Note: the PDK is modified. The flow below ran on IHP SG13G2 with a modified .lib file, in which the cells' delays, pin capacitances and power were randomly rescaled. The results are therefore not those of the original IHP SG13G2. The other PDK files (.lef, .gds, wire RC) are unchanged.

### src/rtl/instr_pkg.sv
// Shared definitions for the instruction encoder/loader: instruction classes,
// RV32I opcodes, ImmSrc format codes (same numbering as the control unit)
// and the loader state encoding.
// Optional feature macro: INSTR_READBACK_EN adds the S_VERIFY state.
package instr_pkg;

  // Instruction class carried on in_kind.
  typedef enum logic [2:0] {
    K_OP_IMM = 3'd0,
    K_LOAD   = 3'd1,
    K_STORE  = 3'd2,
    K_OP     = 3'd3,
    K_BRANCH = 3'd4,
    K_JALR   = 3'd5,
    K_JAL    = 3'd6,
    K_LUI    = 3'd7
  } kind_t;

  // RV32I major opcodes.
  localparam logic [6:0] OPC_OP_IMM = 7'b0010011;
  localparam logic [6:0] OPC_LOAD   = 7'b0000011;
  localparam logic [6:0] OPC_STORE  = 7'b0100011;
  localparam logic [6:0] OPC_OP     = 7'b0110011;
  localparam logic [6:0] OPC_BRANCH = 7'b1100011;
  localparam logic [6:0] OPC_JALR   = 7'b1100111;
  localparam logic [6:0] OPC_JAL    = 7'b1101111;
  localparam logic [6:0] OPC_LUI    = 7'b0110111;

  // ImmSrc codes, numbered as the control unit decodes them.
  localparam logic [2:0] IMM_I = 3'b000;
  localparam logic [2:0] IMM_S = 3'b001;
  localparam logic [2:0] IMM_B = 3'b010;
  localparam logic [2:0] IMM_J = 3'b011;
  localparam logic [2:0] IMM_U = 3'b100;

  // Loader states; S_VERIFY only exists with read-back checking.
  typedef enum logic [1:0] {
    S_IDLE,
    S_WRITE,
    S_DONE
`ifdef INSTR_READBACK_EN
    ,
    S_VERIFY
`endif
  } state_t;

endpackage

### src/rtl/instr_word_pack.sv
// Combinational encoder: decoded instruction fields -> 32-bit RV32I word plus
// a legality flag covering immediate ranges and supported funct3 values.
// Ports: kind/funct3/sub/rd/rs1/rs2/imm in; word, legal out.
module instr_word_pack
  import instr_pkg::*;
(
  input  logic [2:0]  kind,
  input  logic [2:0]  funct3,
  input  logic        sub,
  input  logic [4:0]  rd,
  input  logic [4:0]  rs1,
  input  logic [4:0]  rs2,
  input  logic [31:0] imm,
  output logic [31:0] word,
  output logic        legal
);

  logic signed [31:0] simm;
  logic               i_ok;
  logic               b_ok;
  logic               j_ok;
  logic               shamt_ok;
  logic [6:0]         opc;
  logic [2:0]         src;
  logic               r_type;

  assign simm     = imm;
  assign i_ok     = (simm >= -32'sd2048) && (simm <= 32'sd2047);
  assign b_ok     = (simm >= -32'sd4096) && (simm <= 32'sd4094) && !imm[0];
  assign j_ok     = (simm >= -32'sd1048576) && (simm <= 32'sd1048574) && !imm[0];
  assign shamt_ok = (imm[31:5] == 27'd0);

  // Per-class opcode, format and legality.
  always_comb begin
    opc    = OPC_OP_IMM;
    src    = IMM_I;
    r_type = 1'b0;
    legal  = 1'b0;
    unique case (kind_t'(kind))
      K_OP_IMM: begin
        opc   = OPC_OP_IMM;
        legal = i_ok && (funct3 != 3'b001 || shamt_ok) && !sub;
      end
      K_LOAD: begin
        opc   = OPC_LOAD;
        legal = i_ok && (funct3 == 3'b010) && !sub;
      end
      K_STORE: begin
        opc   = OPC_STORE;
        src   = IMM_S;
        legal = i_ok && (funct3 == 3'b010) && !sub;
      end
      K_OP: begin
        opc    = OPC_OP;
        r_type = 1'b1;
        legal  = !sub || (funct3 == 3'b000);
      end
      K_BRANCH: begin
        opc   = OPC_BRANCH;
        src   = IMM_B;
        legal = b_ok && (funct3[2:1] == 2'b00) && !sub;
      end
      K_JALR: begin
        opc   = OPC_JALR;
        legal = i_ok && (funct3 == 3'b000) && !sub;
      end
      K_JAL: begin
        opc   = OPC_JAL;
        src   = IMM_J;
        legal = j_ok && !sub;
      end
      K_LUI: begin
        opc   = OPC_LUI;
        src   = IMM_U;
        legal = (imm[11:0] == 12'd0) && !sub;
      end
      default: legal = 1'b0;
    endcase
  end

  // Bit placement per format.
  always_comb begin
    word = '0;
    if (r_type) begin
      word = {1'b0, sub, 5'b00000, rs2, rs1, funct3, rd, opc};
    end else begin
      unique case (src)
        IMM_I:   word = {imm[11:0], rs1, funct3, rd, opc};
        IMM_S:   word = {imm[11:5], rs2, rs1, funct3, imm[4:0], opc};
        IMM_B:   word = {imm[12], imm[10:5], rs2, rs1, funct3, imm[4:1], imm[11], opc};
        IMM_J:   word = {imm[20], imm[10:1], imm[11], imm[19:12], rd, opc};
        IMM_U:   word = {imm[31:12], rd, opc};
        default: word = '0;
      endcase
    end
  end

endmodule

### src/rtl/instr_encoder_loader.sv
// Program loader: accepts decoded instruction bundles over valid/ready,
// encodes them and writes each word to instruction memory at an
// auto-incrementing, non-wrapping word address.
// Ports: clk, rst (sync, active-high); in_* bundle handshake; mem_we/mem_addr/
// mem_wdata write port, mem_rdata read-back; done/full/err sticky flags; count.
// Optional feature macro: INSTR_READBACK_EN (read back and compare each word).
module instr_encoder_loader
  import instr_pkg::*;
#(
  parameter int unsigned ADDR_WIDTH = 8
) (
  input  logic                  clk,
  input  logic                  rst,
  input  logic                  in_valid,
  output logic                  in_ready,
  input  logic [2:0]            in_kind,
  input  logic [2:0]            in_funct3,
  input  logic                  in_sub,
  input  logic [4:0]            in_rd,
  input  logic [4:0]            in_rs1,
  input  logic [4:0]            in_rs2,
  input  logic [31:0]           in_imm,
  input  logic                  in_last,
  output logic                  mem_we,
  output logic [ADDR_WIDTH-1:0] mem_addr,
  output logic [31:0]           mem_wdata,
  input  logic [31:0]           mem_rdata,
  output logic                  done,
  output logic                  full,
  output logic                  err,
  output logic [ADDR_WIDTH:0]   count
);

  localparam int unsigned CNT_W = ADDR_WIDTH + 1;
  localparam logic [ADDR_WIDTH-1:0] PTR_MAX = '1;

  state_t                  state;
  logic [ADDR_WIDTH-1:0]   ptr;
  logic                    last_q;
  logic [31:0]             pack_word;
  logic                    pack_legal;

`ifdef INSTR_READBACK_EN
  logic                    finish_q;
`else
  logic                    unused_rdata;
  assign unused_rdata = ^mem_rdata;
`endif

  instr_word_pack u_pack (
    .kind   (in_kind),
    .funct3 (in_funct3),
    .sub    (in_sub),
    .rd     (in_rd),
    .rs1    (in_rs1),
    .rs2    (in_rs2),
    .imm    (in_imm),
    .word   (pack_word),
    .legal  (pack_legal)
  );

  // Loader FSM; mem_wdata doubles as the held word for read-back.
  always_ff @(posedge clk) begin
    if (rst) begin
      state     <= S_IDLE;
      ptr       <= '0;
      last_q    <= 1'b0;
      in_ready  <= 1'b1;
      mem_we    <= 1'b0;
      mem_addr  <= '0;
      mem_wdata <= '0;
      done      <= 1'b0;
      full      <= 1'b0;
      err       <= 1'b0;
      count     <= '0;
`ifdef INSTR_READBACK_EN
      finish_q  <= 1'b0;
`endif
    end else begin
      mem_we <= 1'b0;
      unique case (state)
        S_IDLE: begin
          if (in_valid && in_ready) begin
            if (pack_legal) begin
              mem_we    <= 1'b1;
              mem_addr  <= ptr;
              mem_wdata <= pack_word;
              last_q    <= in_last;
              in_ready  <= 1'b0;
              state     <= S_WRITE;
            end else begin
              err <= 1'b1;
            end
          end
        end
        S_WRITE: begin
          count <= count + CNT_W'(1);
          // Pointer saturates at the top address; full marks that slot used.
          if (ptr == PTR_MAX) full <= 1'b1;
          else                ptr  <= ptr + ADDR_WIDTH'(1);
`ifdef INSTR_READBACK_EN
          finish_q <= last_q || (ptr == PTR_MAX);
          state    <= S_VERIFY;
`else
          if (last_q || (ptr == PTR_MAX)) begin
            done  <= 1'b1;
            state <= S_DONE;
          end else begin
            in_ready <= 1'b1;
            state    <= S_IDLE;
          end
`endif
        end
`ifdef INSTR_READBACK_EN
        // mem_addr still points at the word just written.
        S_VERIFY: begin
          if (mem_rdata != mem_wdata) begin
            err   <= 1'b1;
            done  <= 1'b1;
            state <= S_DONE;
          end else if (finish_q) begin
            done  <= 1'b1;
            state <= S_DONE;
          end else begin
            in_ready <= 1'b1;
            state    <= S_IDLE;
          end
        end
`endif
        S_DONE: begin
          in_ready <= 1'b0;
          done     <= 1'b1;
        end
        default: state <= S_IDLE;
      endcase
    end
  end

endmodule

### config.mk
export PLATFORM = ihp-sg13g2
export DESIGN_NAME = instr_encoder_loader
export DESIGN_NICKNAME = d
export VERILOG_FILES = /design/src/rtl/instr_pkg.sv /design/src/rtl/instr_word_pack.sv /design/src/rtl/instr_encoder_loader.sv
export SDC_FILE = /design/constraint.sdc
export NUM_CORES = 1
export LEC_CHECK = 0
export CAP_MARGIN = 20
export CORE_AREA = 22 22 132 135
export DETAILED_ROUTE_END_ITERATION = 10
export DIE_AREA = 0 0 154 157
export DONT_BUFFER_PORTS = 1
export LIB_FILES = /design/modified/sg13g2_stdcell_typ_1p20V_25C.lib
export MAX_ROUTING_LAYER = Metal4
export PLACE_DENSITY = 0.77
export SLEW_MARGIN = 20
export SYNTH_ARGS = -nofsm -noshare
export SYNTH_HDL_FRONTEND = slang
export SYNTH_SLANG_ARGS = --single-unit
### constraint.sdc
create_clock -name clk -period 3.3 [get_ports clk]
set_clock_uncertainty 0.15 [all_clocks]
set_input_delay 0.495 -clock clk [delete_from_list [all_inputs] [get_ports clk]]
set_output_delay 0.495 -clock clk [all_outputs]
set_load 0.05 [all_outputs]
### ihp-sg13g2_excerpts/config.mk
# Excerpt of ihp-sg13g2/config.mk
# A value set with ?= is a default, which the design's own settings replace.
export DONT_USE_CELLS += \
sg13g2_lgcp_1 \
sg13g2_sighold \
sg13g2_slgcp_1 \
sg13g2_dfrbp_2
export MIN_ROUTING_LAYER    ?= Metal2
export MAX_ROUTING_LAYER    ?= Metal5
### ihp-sg13g2_excerpts/tech.lef
# Excerpt of ihp-sg13g2/lef/sg13g2_tech.lef
LAYER Metal1
  TYPE ROUTING ;
  DIRECTION HORIZONTAL ;
  PITCH 0.42 ;
  WIDTH 0.16 ;
END Metal1
LAYER Metal2
  TYPE ROUTING ;
  DIRECTION VERTICAL ;
  PITCH 0.48 ;
  WIDTH 0.20 ;
END Metal2
LAYER Metal3
  TYPE ROUTING ;
  DIRECTION HORIZONTAL ;
  PITCH 0.42 ;
  WIDTH 0.20 ;
END Metal3
LAYER Metal4
  TYPE ROUTING ;
  DIRECTION VERTICAL ;
  PITCH 0.48 ;
  WIDTH 0.20 ;
END Metal4
LAYER Metal5
  TYPE ROUTING ;
  DIRECTION HORIZONTAL ;
  PITCH 0.42 ;
  WIDTH 0.20 ;
END Metal5
# Excerpt of ihp-sg13g2/lef/sg13g2_stdcell.lef
SITE CoreSite
  CLASS CORE ;
  SIZE 0.48 BY 3.78 ;
END CoreSite
### ihp-sg13g2_excerpts/setRC.tcl
# Excerpt of ihp-sg13g2/setRC.tcl
# Resistance in kohm and capacitance in pF, per um of wire. Final timing uses extracted values instead.
set_layer_rc -layer Metal2 -resistance 2.53519E-03 -capacitance 1.69121E-04
set_layer_rc -layer Metal3 -resistance 1.54329E-03 -capacitance 1.82832E-04
set_layer_rc -layer Metal4 -resistance 6.31424E-04 -capacitance 1.66454E-04
set_layer_rc -layer Metal5 -resistance 6.84051E-04 -capacitance 8.57431E-05
set_wire_rc -signal -resistance 2.07259E-03 -capacitance 1.73072E-04
set_wire_rc -clock -resistance 2.48603E-03 -capacitance 1.44812E-04
### ihp-sg13g2_excerpts/modified/cells.lib
/* Modified .lib (not the original IHP SG13G2 values) */
/* An excerpt, not the whole library; the values are the modified ones that the flow read. Cells:
   for some kinds of gate, the type with the most instances after synthesis of run 1. It also covers
   part of the worst setup path after synthesis of run 1. Delay tables are given for some arcs of
   that path, cut to the rows and columns near its slews and loads. Where several tables fit an
   arc's edges, the slowest sets its delay; tables that set no delay on this path are left out. The
   other tables are samples, cut to their first index points. Everything else is left out. */
/* /design/modified/sg13g2_stdcell_typ_1p20V_25C.lib (modified) */
library (sg13g2_stdcell_typ_1p20V_25C) {
  delay_model : table_lookup;
  capacitive_load_unit (1,pf);
  leakage_power_unit : "1pW";
  time_unit : "1ns";
  voltage_unit : "1V";
  nom_voltage : 1.2;
  power_lut_template (POWER_7x7ds1) {
    variable_1 : input_transition_time;
    variable_2 : total_output_net_capacitance;
  }
  lu_table_template (TIMING_DELAY_7x7ds1) {
    variable_1 : input_net_transition;
    variable_2 : total_output_net_capacitance;
  }
  power_lut_template (passive_POWER_7x1ds1) {
    variable_1 : input_transition_time;
  }
  cell (sg13g2_a21oi_1) {
    area : 9.072;
    cell_leakage_power : 42.3565;
    pin (Y) {
      direction : "output";
      function : "!((A1*A2)+B1)";
      max_capacitance : 0.3;
      timing () {
        related_pin : "B1";
        timing_sense : negative_unate;
        timing_type : combinational;
        when : "(A1 * !A2)";
        cell_fall (TIMING_DELAY_7x7ds1) {
          index_1 ("0.0186, 0.0966");
          index_2 ("0.001, 0.0234");
          values ( \
            "0.0329464, 0.110043", \
            "0.0651918, 0.178374" \
          );
        }
      }
      internal_power () {
        related_pin : "B1";
        rise_power (POWER_7x7ds1) {
          index_1 ("0.0186, 0.0966, 0.174");
          index_2 ("0.001, 0.0234");
          values ( \
            "0.0020284, 0.00243311", \
            "0.00197463, 0.00220801", \
            "0.00211392, 0.00213877" \
          );
        }
      }
    }
    pin (A1) {
      direction : "input";
      capacitance : 0.00277281;
      rise_capacitance : 0.00274705;
      fall_capacitance : 0.00279857;
    }
    pin (A2) {
      direction : "input";
      capacitance : 0.00280553;
      rise_capacitance : 0.00284815;
      fall_capacitance : 0.00276291;
    }
    pin (B1) {
      direction : "input";
      capacitance : 0.00264803;
      rise_capacitance : 0.0027129;
      fall_capacitance : 0.00258317;
    }
  }
  cell (sg13g2_and2_1) {
    area : 9.072;
    cell_leakage_power : 72.9333;
    pin (X) {
      direction : "output";
      function : "(A*B)";
      max_capacitance : 0.3;
      timing () {
        related_pin : "A";
        timing_sense : positive_unate;
        timing_type : combinational;
        cell_rise (TIMING_DELAY_7x7ds1) {
          index_1 ("0.0186, 0.0966");
          index_2 ("0.001, 0.0234");
          values ( \
            "0.0855238, 0.174256", \
            "0.127048, 0.217036" \
          );
        }
      }
    }
    pin (A) {
      direction : "input";
      capacitance : 0.00231373;
      rise_capacitance : 0.00231538;
      fall_capacitance : 0.00231207;
    }
    pin (B) {
      direction : "input";
      capacitance : 0.00230787;
      rise_capacitance : 0.00235644;
      fall_capacitance : 0.00225929;
    }
  }
  cell (sg13g2_buf_1) {
    area : 7.2576;
    cell_leakage_power : 43.0236;
    pin (X) {
      direction : "output";
      function : "A";
      max_capacitance : 0.3;
    }
    pin (A) {
      direction : "input";
      capacitance : 0.00174281;
      rise_capacitance : 0.0017654;
      fall_capacitance : 0.00172022;
    }
  }
  cell (sg13g2_buf_4) {
    area : 14.5152;
    pin (X) {
      direction : "output";
      function : "A";
      max_capacitance : 1.2;
      timing () {
        related_pin : "A";
        timing_sense : positive_unate;
        timing_type : combinational;
        cell_fall (TIMING_DELAY_7x7ds1) {
          index_1 ("0.0186, 0.0966");
          index_2 ("0.001, 0.0936");
          values ( \
            "0.0555757, 0.112715", \
            "0.0888621, 0.146899" \
          );
        }
      }
    }
    pin (A) {
      direction : "input";
      capacitance : 0.00285066;
      rise_capacitance : 0.00297158;
      fall_capacitance : 0.00272973;
    }
  }
  cell (sg13g2_dfrbpq_1) {
    area : 48.9888;
    cell_leakage_power : 367.572;
    pin (Q) {
      direction : "output";
      function : "IQ";
      max_capacitance : 0.3;
      timing () {
        related_pin : "CLK";
        timing_sense : non_unate;
        timing_type : rising_edge;
        cell_rise (TIMING_DELAY_7x7ds1) {
          index_1 ("0.0186, 0.0966");
          index_2 ("0.001, 0.0234, 0.039");
          values ( \
            "0.211021, 0.299101, 0.357577", \
            "0.261742, 0.350598, 0.409231" \
          );
        }
      }
    }
    pin (CLK) {
      direction : "input";
      capacitance : 0.00252041;
      rise_capacitance : 0.00270211;
      fall_capacitance : 0.00230842;
      internal_power () {
        rise_power (passive_POWER_7x1ds1) {
          index_1 ("0.0186, 0.0966");
          values ( \
            "0.00773276, 0.00746235" \
          );
        }
      }
    }
    pin (D) {
      direction : "input";
      capacitance : 0.00129185;
      rise_capacitance : 0.00128267;
      fall_capacitance : 0.00130105;
    }
    pin (RESET_B) {
      direction : "input";
      capacitance : 0.00462886;
      rise_capacitance : 0.0046379;
      fall_capacitance : 0.00462133;
    }
    ff (IQ,IQN) {
      clear : "RESET_B'";
      clocked_on : "CLK";
      next_state : "D";
    }
  }
  cell (sg13g2_inv_1) {
    area : 5.4432;
    cell_leakage_power : 35.9118;
    pin (Y) {
      direction : "output";
      function : "!(A)";
      max_capacitance : 0.3;
      timing () {
        related_pin : "A";
        timing_sense : negative_unate;
        timing_type : combinational;
        cell_rise (TIMING_DELAY_7x7ds1) {
          index_1 ("0.0186, 0.0966");
          index_2 ("0.001, 0.0234");
          values ( \
            "0.0176856, 0.0730113", \
            "0.0342567, 0.109546" \
          );
        }
      }
    }
    pin (A) {
      direction : "input";
      capacitance : 0.00235131;
      rise_capacitance : 0.00239374;
      fall_capacitance : 0.00230888;
    }
  }
  cell (sg13g2_mux2_1) {
    area : 18.144;
    cell_leakage_power : 118.243;
    pin (X) {
      direction : "output";
      function : "(!S*A0)+(S*A1)";
      max_capacitance : 0.3;
      timing () {
        related_pin : "A0";
        timing_sense : positive_unate;
        timing_type : combinational;
        cell_rise (TIMING_DELAY_7x7ds1) {
          index_1 ("0.0186, 0.0966, 0.174");
          index_2 ("0.001, 0.0234");
          values ( \
            "0.0707639, 0.134018", \
            "0.102573, 0.166126", \
            "0.12422, 0.188572" \
          );
        }
      }
    }
    pin (A0) {
      direction : "input";
      capacitance : 0.0025303;
      rise_capacitance : 0.00256894;
      fall_capacitance : 0.00249165;
    }
    pin (A1) {
      direction : "input";
      capacitance : 0.002625;
      rise_capacitance : 0.00266348;
      fall_capacitance : 0.00258651;
    }
    pin (S) {
      direction : "input";
      capacitance : 0.00459578;
      rise_capacitance : 0.0046379;
      fall_capacitance : 0.00455367;
    }
  }
  cell (sg13g2_nand3_1) {
    area : 9.072;
    cell_leakage_power : 34.0021;
    pin (Y) {
      direction : "output";
      function : "!(A*B*C)";
      max_capacitance : 0.3;
      timing () {
        related_pin : "A";
        timing_sense : negative_unate;
        timing_type : combinational;
        cell_rise (TIMING_DELAY_7x7ds1) {
          index_1 ("0.0186, 0.0966");
          index_2 ("0.001, 0.0234");
          values ( \
            "0.0271557, 0.0947504", \
            "0.0522519, 0.14031" \
          );
        }
      }
    }
    pin (A) {
      direction : "input";
      capacitance : 0.00221742;
      rise_capacitance : 0.00224512;
      fall_capacitance : 0.00218973;
    }
    pin (B) {
      direction : "input";
      capacitance : 0.00231731;
      rise_capacitance : 0.00239848;
      fall_capacitance : 0.00223613;
    }
    pin (C) {
      direction : "input";
      capacitance : 0.00229396;
      rise_capacitance : 0.00238719;
      fall_capacitance : 0.00220073;
    }
  }
  cell (sg13g2_nor3_1) {
    area : 9.072;
    cell_leakage_power : 34.2303;
    pin (Y) {
      direction : "output";
      function : "!(A+B+C)";
      max_capacitance : 0.3;
      internal_power () {
        related_pin : "C";
        rise_power (POWER_7x7ds1) {
          index_1 ("0.0186, 0.0966");
          index_2 ("0.001, 0.0234, 0.039");
          values ( \
            "0.00176934, 0.00196396, 0.00196013", \
            "0.00168893, 0.00183618, 0.00184516" \
          );
        }
      }
    }
    pin (A) {
      direction : "input";
      capacitance : 0.00216791;
      rise_capacitance : 0.00213849;
      fall_capacitance : 0.00219731;
    }
    pin (B) {
      direction : "input";
      capacitance : 0.00217603;
      rise_capacitance : 0.00216911;
      fall_capacitance : 0.00218295;
    }
    pin (C) {
      direction : "input";
      capacitance : 0.00208711;
      rise_capacitance : 0.00214285;
      fall_capacitance : 0.00203136;
    }
  }
  cell (sg13g2_nor4_2) {
    area : 21.7728;
    pin (Y) {
      direction : "output";
      function : "!(A+B+C+D)";
      max_capacitance : 0.6;
      timing () {
        related_pin : "D";
        timing_sense : negative_unate;
        timing_type : combinational;
        cell_rise (TIMING_DELAY_7x7ds1) {
          index_1 ("0.0186, 0.0966");
          index_2 ("0.001, 0.0468, 0.078");
          values ( \
            "0.0722284, 0.3943, 0.608565", \
            "0.100383, 0.424016, 0.639109" \
          );
        }
      }
    }
    pin (A) {
      direction : "input";
      capacitance : 0.00414639;
      rise_capacitance : 0.00409849;
      fall_capacitance : 0.00419429;
    }
    pin (B) {
      direction : "input";
      capacitance : 0.00411636;
      rise_capacitance : 0.00410386;
      fall_capacitance : 0.00412884;
    }
    pin (C) {
      direction : "input";
      capacitance : 0.00408388;
      rise_capacitance : 0.00410411;
      fall_capacitance : 0.00406366;
    }
    pin (D) {
      direction : "input";
      capacitance : 0.00398446;
      rise_capacitance : 0.00411745;
      fall_capacitance : 0.00385147;
    }
  }
  cell (sg13g2_o21ai_1) {
    area : 9.072;
    cell_leakage_power : 45.5904;
    pin (Y) {
      direction : "output";
      function : "!((A1+A2)*B1)";
      max_capacitance : 0.3;
      timing () {
        related_pin : "A1";
        timing_sense : negative_unate;
        timing_type : combinational;
        cell_rise (TIMING_DELAY_7x7ds1) {
          index_1 ("0.0186, 0.0966");
          index_2 ("0.001, 0.0234, 0.039");
          values ( \
            "0.0601573, 0.201264, 0.297886", \
            "0.0858135, 0.230429, 0.327305" \
          );
        }
      }
    }
    pin (A1) {
      direction : "input";
      capacitance : 0.00306811;
      rise_capacitance : 0.0031524;
      fall_capacitance : 0.00298382;
    }
    pin (A2) {
      direction : "input";
      capacitance : 0.00303995;
      rise_capacitance : 0.00321006;
      fall_capacitance : 0.00286983;
    }
    pin (B1) {
      direction : "input";
      capacitance : 0.00292076;
      rise_capacitance : 0.00300265;
      fall_capacitance : 0.00283887;
    }
  }
  cell (sg13g2_or2_1) {
    area : 9.072;
    cell_leakage_power : 76.9797;
    pin (X) {
      direction : "output";
      function : "(A+B)";
      max_capacitance : 0.3;
      timing () {
        related_pin : "A";
        timing_sense : positive_unate;
        timing_type : combinational;
        cell_fall (TIMING_DELAY_7x7ds1) {
          index_1 ("0.0186, 0.0966, 0.174");
          index_2 ("0.001, 0.0234");
          values ( \
            "0.122401, 0.207736", \
            "0.161156, 0.247577", \
            "0.188225, 0.276867" \
          );
        }
      }
    }
    pin (A) {
      direction : "input";
      capacitance : 0.00192563;
      rise_capacitance : 0.00191825;
      fall_capacitance : 0.00193299;
    }
    pin (B) {
      direction : "input";
      capacitance : 0.00179175;
      rise_capacitance : 0.00183219;
      fall_capacitance : 0.00175131;
    }
  }
  cell (sg13g2_or4_1) {
    area : 14.5152;
    pin (X) {
      direction : "output";
      function : "(A+B+C+D)";
      max_capacitance : 0.3;
      timing () {
        related_pin : "A";
        timing_sense : positive_unate;
        timing_type : combinational;
        cell_fall (TIMING_DELAY_7x7ds1) {
          index_1 ("0.0186, 0.0966");
          index_2 ("0.001, 0.0234");
          values ( \
            "0.245949, 0.360745", \
            "0.280513, 0.395282" \
          );
        }
      }
    }
    pin (A) {
      direction : "input";
      capacitance : 0.00201852;
      rise_capacitance : 0.0020288;
      fall_capacitance : 0.00200825;
    }
    pin (B) {
      direction : "input";
      capacitance : 0.00194778;
      rise_capacitance : 0.00197516;
      fall_capacitance : 0.00192041;
    }
    pin (C) {
      direction : "input";
      capacitance : 0.00192222;
      rise_capacitance : 0.00196199;
      fall_capacitance : 0.00188247;
    }
    pin (D) {
      direction : "input";
      capacitance : 0.00185819;
      rise_capacitance : 0.00193952;
      fall_capacitance : 0.00177685;
    }
  }
  cell (sg13g2_tiehi) {
    area : 7.2576;
    cell_leakage_power : 37.1623;
    pin (L_HI) {
      direction : "output";
      function : "1";
    }
  }
  cell (sg13g2_xor2_1) {
    area : 14.5152;
    cell_leakage_power : 114.587;
    pin (X) {
      direction : "output";
      function : "(A^B)";
      max_capacitance : 0.3;
      timing () {
        related_pin : "A";
        timing_sense : non_unate;
        timing_type : combinational;
        cell_rise (TIMING_DELAY_7x7ds1) {
          index_1 ("0.0186, 0.0966, 0.174");
          index_2 ("0.001, 0.0234");
          values ( \
            "0.071646, 0.232614", \
            "0.106554, 0.272996", \
            "0.127917, 0.306989" \
          );
        }
      }
    }
    pin (A) {
      direction : "input";
      capacitance : 0.00499838;
      rise_capacitance : 0.00505788;
      fall_capacitance : 0.00493889;
    }
    pin (B) {
      direction : "input";
      capacitance : 0.00446798;
      rise_capacitance : 0.00453859;
      fall_capacitance : 0.00439737;
    }
  }
}
The following results are with the modified .lib, not the original.
* Word level (Yosys, flattened, before mapping)
Index checks and enable logic that the tools add are counted.
Operators by class: add/subtract/negate cells 2, magnitude comparators 6, equality and inequality tests 20, muxes and demuxes 17, bitwise gates (word level) 5, reductions and logical operators 39
Operators with widths (count):
- case mux 32 bit (5 select lines) | 1
- case mux 7 bit (8 select lines) | 1
- >= comparator 32 x 12 -> 1 bit, second input constant | 1
- >= comparator 32 x 13 -> 1 bit, second input constant | 1
- >= comparator 32 x 21 -> 1 bit, second input constant | 1
- <= comparator 32 x 12 -> 1 bit, second input constant | 1
- <= comparator 32 x 13 -> 1 bit, second input constant | 1
- <= comparator 32 x 21 -> 1 bit, second input constant | 1
- 2-to-1 mux 32 bit | 1
- logical NOT 27 bit | 1
- logical AND 1 bit | 16
- equality test 3 x 2 -> 1 bit, second input constant | 5
- equality test 3 bit, second input constant | 5
- logical NOT 12 bit | 1
- case mux 3 bit (4 select lines) | 1
- adder 9 x 1 -> 9 bit, second input constant | 1
- logical NOT 3 bit | 3
- AND reduction 3 bit | 3
- adder 8 x 1 -> 8 bit, second input constant | 1
- equality test 8 bit, second input constant | 1
- != test 2 bit, second input constant | 4
- case mux 1 bit (7 select lines) | 1
- equality test 3 x 1 -> 1 bit, second input constant | 2
- 2-to-1 mux 1 bit | 6
- other kinds (17) | 29
Word-level totals: bits in registers 65, input bits 90

* Longest topological paths before layout
Gate-level depths: netlist of run 1.
word-level depth 9, gate-level depth with buffers 12

* Modules after synthesis
A second synthesis of run 1 with hierarchy kept.
Second synthesis, totals: cell total of the unflattened synthesis 461, area, all modules 7001.6 µm²
Modules (own cells, without submodules):
- instr_encoder_loader | times used 1, cells each 303, area an instance 5348.9 µm², seq. area each 3184.3 µm²
- instr_word_pack | times used 1, cells each 158, area an instance 1652.8 µm², seq. area each 0.0 µm²

* Worst setup path before layout of run 1
Ideal clock, no wire load.
path kind input port to flip-flop, from in in_funct3[2], to reg mem_wdata[7], setup time 0.175 ns, arrival time 1.681 ns, data required time 2.975 ns, slack 1.293 ns, stages 9, buffers on the path 2, path through or2_1 > buf_4 > or4_1 > nor4_2 > or4_2 > a21oi_1 > buf_4 > or4_1 > a21oi_2
Between the ends: cells in the longest elaborated chain, start to end 6, elaborated cells between the ends (all ways) 16, classes of those cells eq/ne: 2; mux: 1; reduce/logical: 13
Ends and longest elaborated chain:
- start, declared | RTL line instr_encoder_loader.sv:17 | input logic [2:0] in_funct3,
- != test 3 x 1 -> 1 bit | RTL line instr_word_pack.sv:42 | legal = i_ok && (funct3 != 3'b001 || shamt_ok) && !sub;
- logical OR 1 bit | RTL line instr_word_pack.sv:42
- logical AND 1 bit (2 in series) | RTL line instr_word_pack.sv:42
- case mux 1 bit (7 select lines) (*) | RTL line instr_word_pack.sv:39 | unique case (kind_t'(kind))
- AND reduction 3 bit (no source line) (*)
- end signal, assigned | RTL line instr_encoder_loader.sv:87 | mem_wdata <= pack_word;
- end, declared | RTL line instr_encoder_loader.sv:26 | output logic [31:0] mem_wdata,
Mark *: on every way between the ends. The rest lies on a longest branch, timed or not. A chain may end at the register's enable or synchronous reset.

* Worst setup path in the final report of run 1
from in in_funct3[2], to reg mem_wdata[23]
The elaborated chain is that of the path after synthesis.

* The excerpt's cells in the synthesized netlist of run 1
Instances and area:
- dfrbpq_1 | count 64, total area 3135.3 µm²
- a21oi_1 | count 53, total area 480.8 µm²
- nor3_1 | count 50, total area 453.6 µm²
- o21ai_1 | count 41, total area 372.0 µm²
- buf_1 | count 25, total area 181.4 µm²
- nand3_1 | count 21, total area 190.5 µm²
- mux2_1 | count 13, total area 235.9 µm²
- inv_1 | count 10, total area 54.4 µm²
- xor2_1 | count 8, total area 116.1 µm²
- or2_1 | count 8, total area 72.6 µm²
- buf_4 | count 5, total area 72.6 µm²
- and2_1 | count 4, total area 36.3 µm²
- nor4_2 | count 3, total area 65.3 µm²
- or4_1 | count 3, total area 43.5 µm²
- tiehi | count 1, total area 7.3 µm²
- types not in the excerpt (20) | count 139, total area 1489.5 µm²
- all cells | count 448, total area 7007.1 µm²

* Slew, load and delay along the worst setup path after synthesis of run 1
Ideal clock, no wire load.
Launch: path kind input port to flip-flop, arrival at the input port 0.4950 ns
Arcs:
- or2_1 | arc A -> X, edges fall -> fall, input transition 0.0000 ns, fanout 1, load capacitance 0.0027 pF, arc delay 0.1197 ns
- buf_4 | arc A -> X, edges fall -> fall, input transition 0.0355 ns, fanout 5, load capacitance 0.0141 pF, arc delay 0.0709 ns
- or4_1 | arc C -> X, edges fall -> fall, input transition 0.0236 ns, fanout 2, load capacitance 0.0059 pF, arc delay 0.2465 ns
- nor4_2 | arc D -> Y, edges fall -> rise, input transition 0.0677 ns, fanout 1, load capacitance 0.0019 pF, arc delay 0.0966 ns
- or4_2 | arc D -> X, edges rise -> rise, input transition 0.1041 ns, fanout 2, load capacitance 0.0052 pF, arc delay 0.1556 ns
- a21oi_1 | arc B1 -> Y, edges rise -> fall, input transition 0.0389 ns, fanout 1, load capacitance 0.0027 pF, arc delay 0.0480 ns
- buf_4 | arc A -> X, edges fall -> fall, input transition 0.0734 ns, fanout 8, load capacitance 0.0185 pF, arc delay 0.0899 ns
- or4_1 | arc A -> X, edges fall -> fall, input transition 0.0275 ns, fanout 1, load capacitance 0.0054 pF, arc delay 0.2724 ns
- a21oi_2 | arc A1 -> Y, edges fall -> rise, input transition 0.0657 ns, fanout 1, load capacitance 0.0013 pF, arc delay 0.0864 ns
End of the path: arrival time 1.6811 ns, data required time 2.9746 ns, slack 1.2935 ns

The following results are with the modified .lib, not the original.
==> results of run 1 <==
## metal layers
metal | global-route usage (%) | up-vias | share of wire [%]
Metal1 | - | 1701 | -
Metal5 | - | - | 0
Metal3 | 12.8 | 139 | 41
Metal4 | 0.0977 | 0 | 4.7
Metal2 | 23.8 | 1523 | 54
## sequential cells by signal, summed over array words and instances (netlist names), 2 cells and up
register,flops
state,2
ptr,8
mem_addr,8
count,9
mem_wdata,31
## final cells by class
| cell class | count | area (µm²) |
|---|---|---|
| multi-input combinational | 328 | 3280 |
| clock buffer | 17 | 392 |
| inverter | 11 | 61.7 |
| tie | 64 | 464 |
| fill | 609 | 4520 |
| timing repair buffer | 26 | 191 |
| sequential | 64 | 3140 |
## critical path, stage by stage
cell	delay [ns]
or2_1	0.14
or4_1	0.18
nor3_1	0.06
or4_2	0.31
a21oi_1	0.34
buf_1	0.18
buf_2	0.12
buf_1	0.15
o21ai_1	0.09
a21oi_1	0.14
## power by group
group	switching, mW	total, mW	internal [mW]
clock	0.186	0.403	0.217
combinational	0.0532	0.0800	0.0268
sequential	0.0207	0.764	0.744
total	0.260	1.25	0.987
## logic make-up after synthesis
group	share of synthesized area [%]
AO/OA/AOI/OAI	15.8
multiplexers	3.37
flip-flops	44.7
other	0.104
AND/OR/NAND/NOR	24.6
buffers and inverters	8.29
XOR/XNOR	3.11
## synthesized netlist by cell type
master	count	share of area, %
dfrbpq_1	64	45
a21oi_1	53	6.9
nor3_1	50	6.5
o21ai_1	41	5.3
nor2_1	34	3.5
buf_1	25	2.6
nand3_1	21	2.7
nand2_1	19	2.0
mux2_1	13	3.4
nand2b_1	12	1.6
inv_1	10	0.78
nand4_1	10	1.6
nor4_1	10	1.6
or2_1	8	1.0
xor2_1	8	1.7
buf_8	7	2.4
xnor2_1	7	1.5
a221oi_1	6	1.2
buf_2	6	0.78
a21oi_2	5	1.0
buf_4	5	1.0
nor2b_1	5	0.65
a21o_1	4	0.73
a22oi_1	4	0.62
and2_1	4	0.52
nor4_2	3	0.93
or3_1	3	0.54
or4_1	3	0.62
nand2_2	2	0.31
and3_1	1	0.18
buf_16	1	0.65
inv_2	1	0.10
nor3_2	1	0.23
or4_2	1	0.23
tiehi	1	0.10
## worst paths after layout
check,cells past startpoint,end,slack [ns],from
worst max register to register,8,mem_wdata[12],1.08,in_ready
worst max-delay path,10,mem_wdata[23],1.01,in_funct3[2]
worst min-delay path,1,full,0.17,rst
worst min register to register,2,last_q,0.27,last_q
## through the flow
| stage | area (µm²) | setup slack, ns | utilization, % | cells | hold WS [ns] |
|---|---|---|---|---|---|
| 2_1_floorplan | 7460 | 1.29 | - | 511 | 0.226 |
| 3_3_place_gp | 7140 | 0.823 | 59.2 | 493 | 0.258 |
| 3_5_place_dp | 7140 | 0.782 | 59.2 | 493 | 0.268 |
| 4_1_cts | 7530 | 1.03 | 62.5 | 510 | 0.172 |
| 5_1_grt | 7530 | 0.825 | 62.5 | 510 | 0.169 |
| 6_report | 7530 | 1.01 | 62.5 | 510 | 0.167 |
==> metrics.txt, run 1 <==
status finished with violations; violated checks fanout limit; HPWL Detailed 12.1 mm; Clock Sinks 64; synthesized netlist cell count 448; antenna viol nets, final 0; share of cells above drive strength 1 6.08%; WP data required 3.21 ns; Worst-Skew Late Latency 0.25 ns; wire length on Metal2 8.15 mm; CP Max Fanout 8; GPL Wtd Cong 0.664; FMAX 0.436 GHz; CTS tree built; wire length per cell 29.7 µm; Final Setup Violations 0; core area 0.0120 mm²; initial antenna violation count 0; worst slew pin tran 0.604 ns; max_cap viols 0; PnR Total Power 1.25 mW; post-CTS sizing 0; Clock Tree Root buf_4; I/O pin cnt 144; Slew Limit Fails 0; Hold Buf Count CTS 0; critical path capture point type register; unrepaired setup endpoints after global routing false; Seq cells post-synth 64; first-pass GRT wire length 23.6 mm; Final period util 69.4%; Num CTS Buffers 17; WP data arrival 2.21 ns; Static Leakage 195 nW; gr ovfl total 0; vias per cell 6.59; count of cell types in the netlist 35; crit path kind in2reg; Worst-path clk slew 0.02 ns; initial core utilization 58.2%; Vias 3363; postcts setup bufs 0; drt first pass iters 4; post-layout min period 2.29 ns; clock tree buffer depth 2; drt total wl 15.1 mm; Inserted Diodes 0; Hold Vio Cnt, Final 0; largest net degree at the start of global routing 65; Worst setup SP type primary input; Yosys warnings 1; Post-Synthesis Cell Area 0.00701 mm²; most frequent cells in the layout 64 x dfrbpq_1, 64 x tiehi, 53 x a21oi_1; Slew Limit Headroom 75.9%; full die area 0.0242 mm²; worst min-delay path category in2reg; layout overhead on the synthesized area 7.43%; post-synthesis sequential area ratio 44.7%; row count 29; maximum vdd ir drop 0.00216 V; nets 602; # port buffers 0; syn avg cell area 15.6 µm²; Die Wd 154 µm; Routed Metal3 length 6.27 mm; setup tns final 0 ns; initial drt markers 233; max-fanout violation count 1; Die Span Y 157 µm; vias in the first global route 3295; Global Route Usage Sum 12.3%; Metal4 routed wirelength 712 µm; DRC 0; PwrDens 166 mW/mm²; H-tree Lvls 4; # Taps 0
(Power assumes the default switching activity.)
==> run 2, diff against run 1 <==
Settings changed: ABC_AREA from default to 1, CORE_AREA 22 22 132 135 to 22 22 135 138, DIE_AREA 0 0 154 157 to 0 0 157 160.
Clock period 3.3 ns to 2.2 ns, I/O delays scaled along.
The following results are with the modified .lib, not the original.
==> metrics.txt, run 2 <==
unrepaired setup endpoints after global routing false; full die area 0.0251 mm²; Slew Limit Headroom 76.3%; crit path kind in2reg; Final Setup Violations 0; worst hold path depth 2; Die Wd 157 µm; CP max stage cell nand3_1; I/O pin cnt 144; Clock Sinks 64; Worst-path clk slew 0.03 ns; Top Layer Used Metal4; wire length per cell 23.5 µm; maximum vdd ir drop 0.00358 V; cell mode on critical path nand2_2; # port buffers 0; Regs by FF count mem_wdata (31), count (9); DRC 0; H-tree Lvls 4; share of cells above drive strength 1 20.3%; gr ovfl total 0; Synth top area share 42.3%; most flop-heavy register mem_wdata; GPL Wtd Cong 0.681; clock tree buffer depth 2; critical path capture point type register; violated checks fanout limit; CP Max Fanout 7; post-route cell area 0.00811 mm²; FMAX 0.551 GHz; drt first pass iters 4; initial antenna violation count 0; WP data arrival 1.75 ns; cell accounting for the most synthesized area dfrbpq_1; Max stage delay on crit path 0.19 ns; most frequent cells in the layout 80 x o21ai_1, 65 x nand2_1, 64 x dfrbpq_1, 64 x tiehi, 55 x inv_1; Yosys warnings 1; status finished with violations; largest net degree at the start of global routing 17; WP data required 2.13 ns; core area 0.0128 mm²; PwrDens 233 mW/mm²; setup tns final 0 ns; reg2reg setup slack 0.47 ns; r2r endpoint count[8]; post-layout min period 1.81 ns; top cells by count, synth 80 x o21ai_1, 65 x nand2_1, 64 x dfrbpq_1; count of cell types in the netlist 32; CTS tree built; Metal4 routed wirelength 231 µm; antenna viol nets, final 0; initial core utilization 58.0%; synth top area cells dfrbpq_1 42%, o21ai_1 9.8%, nand2_1 6.4%, nor2b_2 5.3%, nand2_2 5.0%; max_cap viols 0; syn avg cell area 14.2 µm²; share of the core filled with cells 63.4%; critical path cell sequence nor2_1 -> nand3_1 -> nor2_2 -> nand3_1 -> nand2_1 -> nand2_2 -> nand2_2 -> nand2_2 -> nand2_2 -> inv_2 -> nand2_2 -> nand3_1 -> buf_1 -> buf_1 -> nand2b_1 -> nor2b_1; Routed Metal3 length 6.01 mm; Vias 3338; row count 30; fill cell total of the finished layout 678; max-fanout violation count 1; Slew Limit Fails 0; Main synth FF type dfrbpq_1; Hold Path Sink mem_wdata[6]; Global Route Usage Sum 10.9%; buffer and inverter count on the worst path 3; CP delay by family, top simple AND/OR/NAND/NOR gates; postcts setup bufs 0; post-route insts no fill 610; Inst Count DP 592; Inserted Diodes 0; commonest non-fill, non-tap cell in the layout o21ai_1; Hold Vio Cnt, Final 0; layout overhead on the synthesized area 9.30%; Reg2Reg Depth 15; PnR Total Power 1.89 mW; Area after DPL 0.00770 mm²; vias in the first global route 3336; HPWL Detailed 12.0 mm; Static Leakage 198 nW; Worst setup SP type primary input; wire length on Metal2 8.10 mm; drt total wl 14.3 mm; Seq cells post-synth 64; Final period util 82.5%; Worst-Skew Late Latency 0.25 ns; Clock Tree Root buf_4; worst slew pin tran 0.593 ns; worst min-delay path category in2reg; post-synthesis sequential area ratio 42.3%; Die Span Y 160 µm; top-count cell post-synth o21ai_1; # Taps 0; Post-Synthesis Cell Area 0.00742 mm²; max FFs per register 31; first-pass GRT wire length 22.1 mm; nets 702; initial drt markers 199; Num CTS Buffers 17; hold_sp in_kind[2]; synthesized netlist cell count 522; vias per cell 5.47; reg2reg start state[1]
-- run 2: cell types whose count changed after synthesis, sizes merged, moves of 13 or more --
| cell | before | now |
|---|---|---|
| o21ai | 41 | 80 |
| buf | 44 | 25 |
| nor3 | 51 | 8 |
| inv | 11 | 67 |
| nand2 | 21 | 99 |
| nor2b | 5 | 41 |
| mux2 | 13 | 0 |
| nand2b | 12 | 31 |
| a21oi | 58 | 8 |
| nor2 | 34 | 55 |
-- run 2: per-layer routing --
metal	GRT usage [%]	vias to the layer above
Metal4	0	0
Metal5	-	-
Metal1	-	1815
Metal3	12.0	51
Metal2	20.4	1472
-- run 2: stage by stage --
step	hold WS, ns	setup WS (ns)
6_report	0.0698	0.385
5_1_grt	0.0590	0.241
4_1_cts	0.0638	0.375
3_5_place_dp	0.248	0.113
3_3_place_gp	0.229	0.148
2_1_floorplan	0.215	0.583
-- run 2: area by class of cell --
type	instances	area (µm²)	share of cell area (%)
inverter	67	401	4.95
multi-input combinational	365	3460	42.7
sequential	64	3140	38.7
timing repair buffer	33	250	3.09
clock buffer	17	392	4.83
tie	64	464	5.73
-- run 2: kinds of logic (layout without fill, tap and decap cells) --
logic type / after synthesis / count (layout) / synth area share [%]
flip-flops: 64 / 64 / 42.3
other: 1 / 64 / 0.0979
buffers and inverters: 92 / 117 / 10.9
XOR/XNOR: 1 / 1 / 0.196
AO/OA/AOI/OAI: 101 / 101 / 13.0
AND/OR/NAND/NOR: 263 / 263 / 33.5
-- run 2: where the power goes --
group	internal, mW	total (mW)	switching, mW
registers	1.12	1.16	0.0366
logic	0.0421	0.128	0.0854
clock network	0.325	0.606	0.281
total	1.49	1.89	0.403
-- run 2: worst max path at each step --
stage,end,from,cells past startpoint,slack [ns]
after floorplan,mem_wdata[30],in_imm[24],17,0.58
after global placement,mem_addr[2],in_imm[16],16,0.15
after detailed placement,mem_addr[3],in_imm[16],16,0.11
after CTS,mem_addr[3],in_imm[16],16,0.37
after global routing,mem_addr[3],in_imm[16],16,0.24
final,mem_addr[3],in_imm[16],16,0.39
-- run 2: repair_timing --
action,4_1_cts,5_1_grt
resized for setup,0,0
hold buffers,1,0
endpoints found under the hold margin,4,0
-- run 2: worst reg2reg max path, stage by stage, from the launching register on --
cell and delay, ns:
dfrbpq_1 0.31, nor2_2 0.19, nand2_2 0.11, nor2_2 0.09
nand2_1 0.07, inv_2 0.04, nand2_2 0.06, nor2_2 0.08
inv_2 0.04, nor2_2 0.05, inv_2 0.04, nor2_2 0.07
nand2_2 0.06, inv_2 0.04, o21ai_1 0.06, a21oi_2 0.10
==> run 3, diff against run 2 <==
Settings changed: CORE_AREA 22 22 135 138 to 22 22 138 141, DIE_AREA 0 0 157 160 to 0 0 160 163, PLACE_DENSITY 0.77 to 0.76.
Clock period 2.2 ns to 1.65 ns, I/O delays scaled along.
The following results are with the modified .lib, not the original.
==> metrics.txt, run 3 (same netlist as run 2, synthesis figures left out) <==
Static Leakage 209 nW; Num CTS Buffers 17; I/O pin cnt 144; Slew Limit Headroom 84.8%; CP Max Fanout 3; drt total wl 14.9 mm; Die Span Y 163 µm; Regs by FF count mem_wdata (31), count (9); largest net degree at the start of global routing 17; vias per cell 5.31; Slew Limit Fails 0; maximum vdd ir drop 0.00470 V; violated checks fanout limit; r2r endpoint ptr[4]; worst setup margin 0.0912 ns; first-pass GRT wire length 22.7 mm; Routed Metal3 length 5.98 mm; initial antenna violation count 0; Die Wd 160 µm; # port buffers 0; most flop-heavy register mem_wdata; gr ovfl total 0; GPL Wtd Cong 0.727; PwrDens 296 mW/mm²; Metal4 routed wirelength 270 µm; post-route cell area 0.00856 mm²; Hold Vio Cnt, Final 0; Worst-Skew Late Latency 0.26 ns; share of cells above drive strength 1 21.9%; H-tree Lvls 4; initial core utilization 54.7%; drt first pass iters 4; fill cell total of the finished layout 752; crit path kind reg2reg; DRC 0; row count 31; pre-CTS setup slack -0.172 ns; status finished with violations; Vias 3515; Clock Tree Root buf_4; FMAX 0.642 GHz; crit path capture ptr[4]; Clock Sinks 64; reg2reg setup slack 0.09 ns; full die area 0.0261 mm²; Global Route Usage Sum 10.9%; clock tree buffer depth 2; commonest non-fill, non-tap cell in the layout o21ai_1; reg2reg start ptr[1]; max FFs per register 31; max-fanout violation count 1; critical path capture point type register; core area 0.0136 mm²; worst min-delay path category in2reg; vias in the first global route 3437; Reg2Reg Depth 15; Worst setup SP type register; # Taps 0; Inserted Diodes 0; WP data required 1.59 ns; CTS tree built; wire length per cell 22.5 µm; post-layout min period 1.56 ns; antenna viol nets, final 0; wire length on Metal2 8.67 mm; crit path from ptr[1]; most frequent cells in the layout 80 x o21ai_1, 70 x buf_1, 64 x tiehi; layout overhead on the synthesized area 15.4%; setup tns final 0 ns; Area after DPL 0.00803 mm²; WP data arrival 1.50 ns; HPWL Detailed 12.5 mm; Final Setup Violations 0; max_cap viols 0; Worst-path clk slew 0.03 ns; initial drt markers 153; worst slew pin tran 0.380 ns; nets 754; Final period util 94.5%
==> run 3: changes by cell type in the layout (fill, tap and decap cells not counted), sizes merged <==
cell and delta:
buf +50, dlygate4sd3 +2
==> run 3: through the flow <==
| step | power (mW) | util (%) | hold slack [ns] | std cells |
|---|---|---|---|---|
| 2_1_floorplan | 1.69 | - | 0.215 | 585 |
| 6_report | 2.53 | 63.2 | 0.0625 | 662 |
| 5_1_grt | 2.64 | 63.2 | 0.0571 | 662 |
| 3_5_place_dp | 1.73 | 59.2 | 0.176 | 635 |
| 4_1_cts | 2.55 | 62.5 | 0.0545 | 655 |
| 3_3_place_gp | 1.72 | 59.2 | 0.177 | 635 |
==> run 3: how the worst min path moves through the flow <==
stage,depth (start not counted),slack [ns],startpoint,endpoint
2_1_floorplan,2,0.21,ptr[2],mem_addr[2]
3_3_place_gp,1,0.18,rst,ptr[4]
3_5_place_dp,1,0.18,rst,ptr[4]
4_1_cts,3,0.05,in_kind[2],mem_wdata[2]
5_1_grt,3,0.06,in_kind[2],mem_wdata[2]
6_report,3,0.06,in_kind[2],mem_wdata[2]
==> run 3: worst max-delay path: stages, from the launching register on <==
cell	delay, ns
dfrbpq_1	0.25
nand2_1	0.09
nor2_1	0.08
nand3_1	0.12
nor2_2	0.09
inv_1	0.05
nor2_2	0.07
nand2_2	0.07
nand2_2	0.05
nor2_1	0.05
inv_2	0.03
nor2_1	0.04
inv_2	0.03
nor2_2	0.04
xnor2_1	0.11
nor2_1	0.06
==> run 3: area by class of cell <==
class	instances	area [µm²]	share of cell area (%)
repair buffers	85	671	7.84
clock buffers	17	392	4.58
multi-input cells	365	3500	40.8
tie cells	64	464	5.42
inverters	67	401	4.68
flip-flops and latches	64	3140	36.6
==> run 3: power by group <==
part	switching (mW)	internal, mW
clock	0.376	0.434
combinational	0.130	0.0626
sequential	0.0369	1.49
==> run 3: timing repair <==
item                                    4_1_cts  5_1_grt
endpoints found under the setup margin        0       29
endpoints found under the hold margin         7        0
hold buffers                                  3        0
resized for setup                             0       11
setup buffers                                 0        7
==> run 3: routing by layer <==
layer	vias up	part of all wire (%)	GRT usage, %
Metal4	0	1.8	0
Metal2	1521	58	21.0
Metal5	-	0	-
Metal1	1920	-	-
Metal3	74	40	11.4
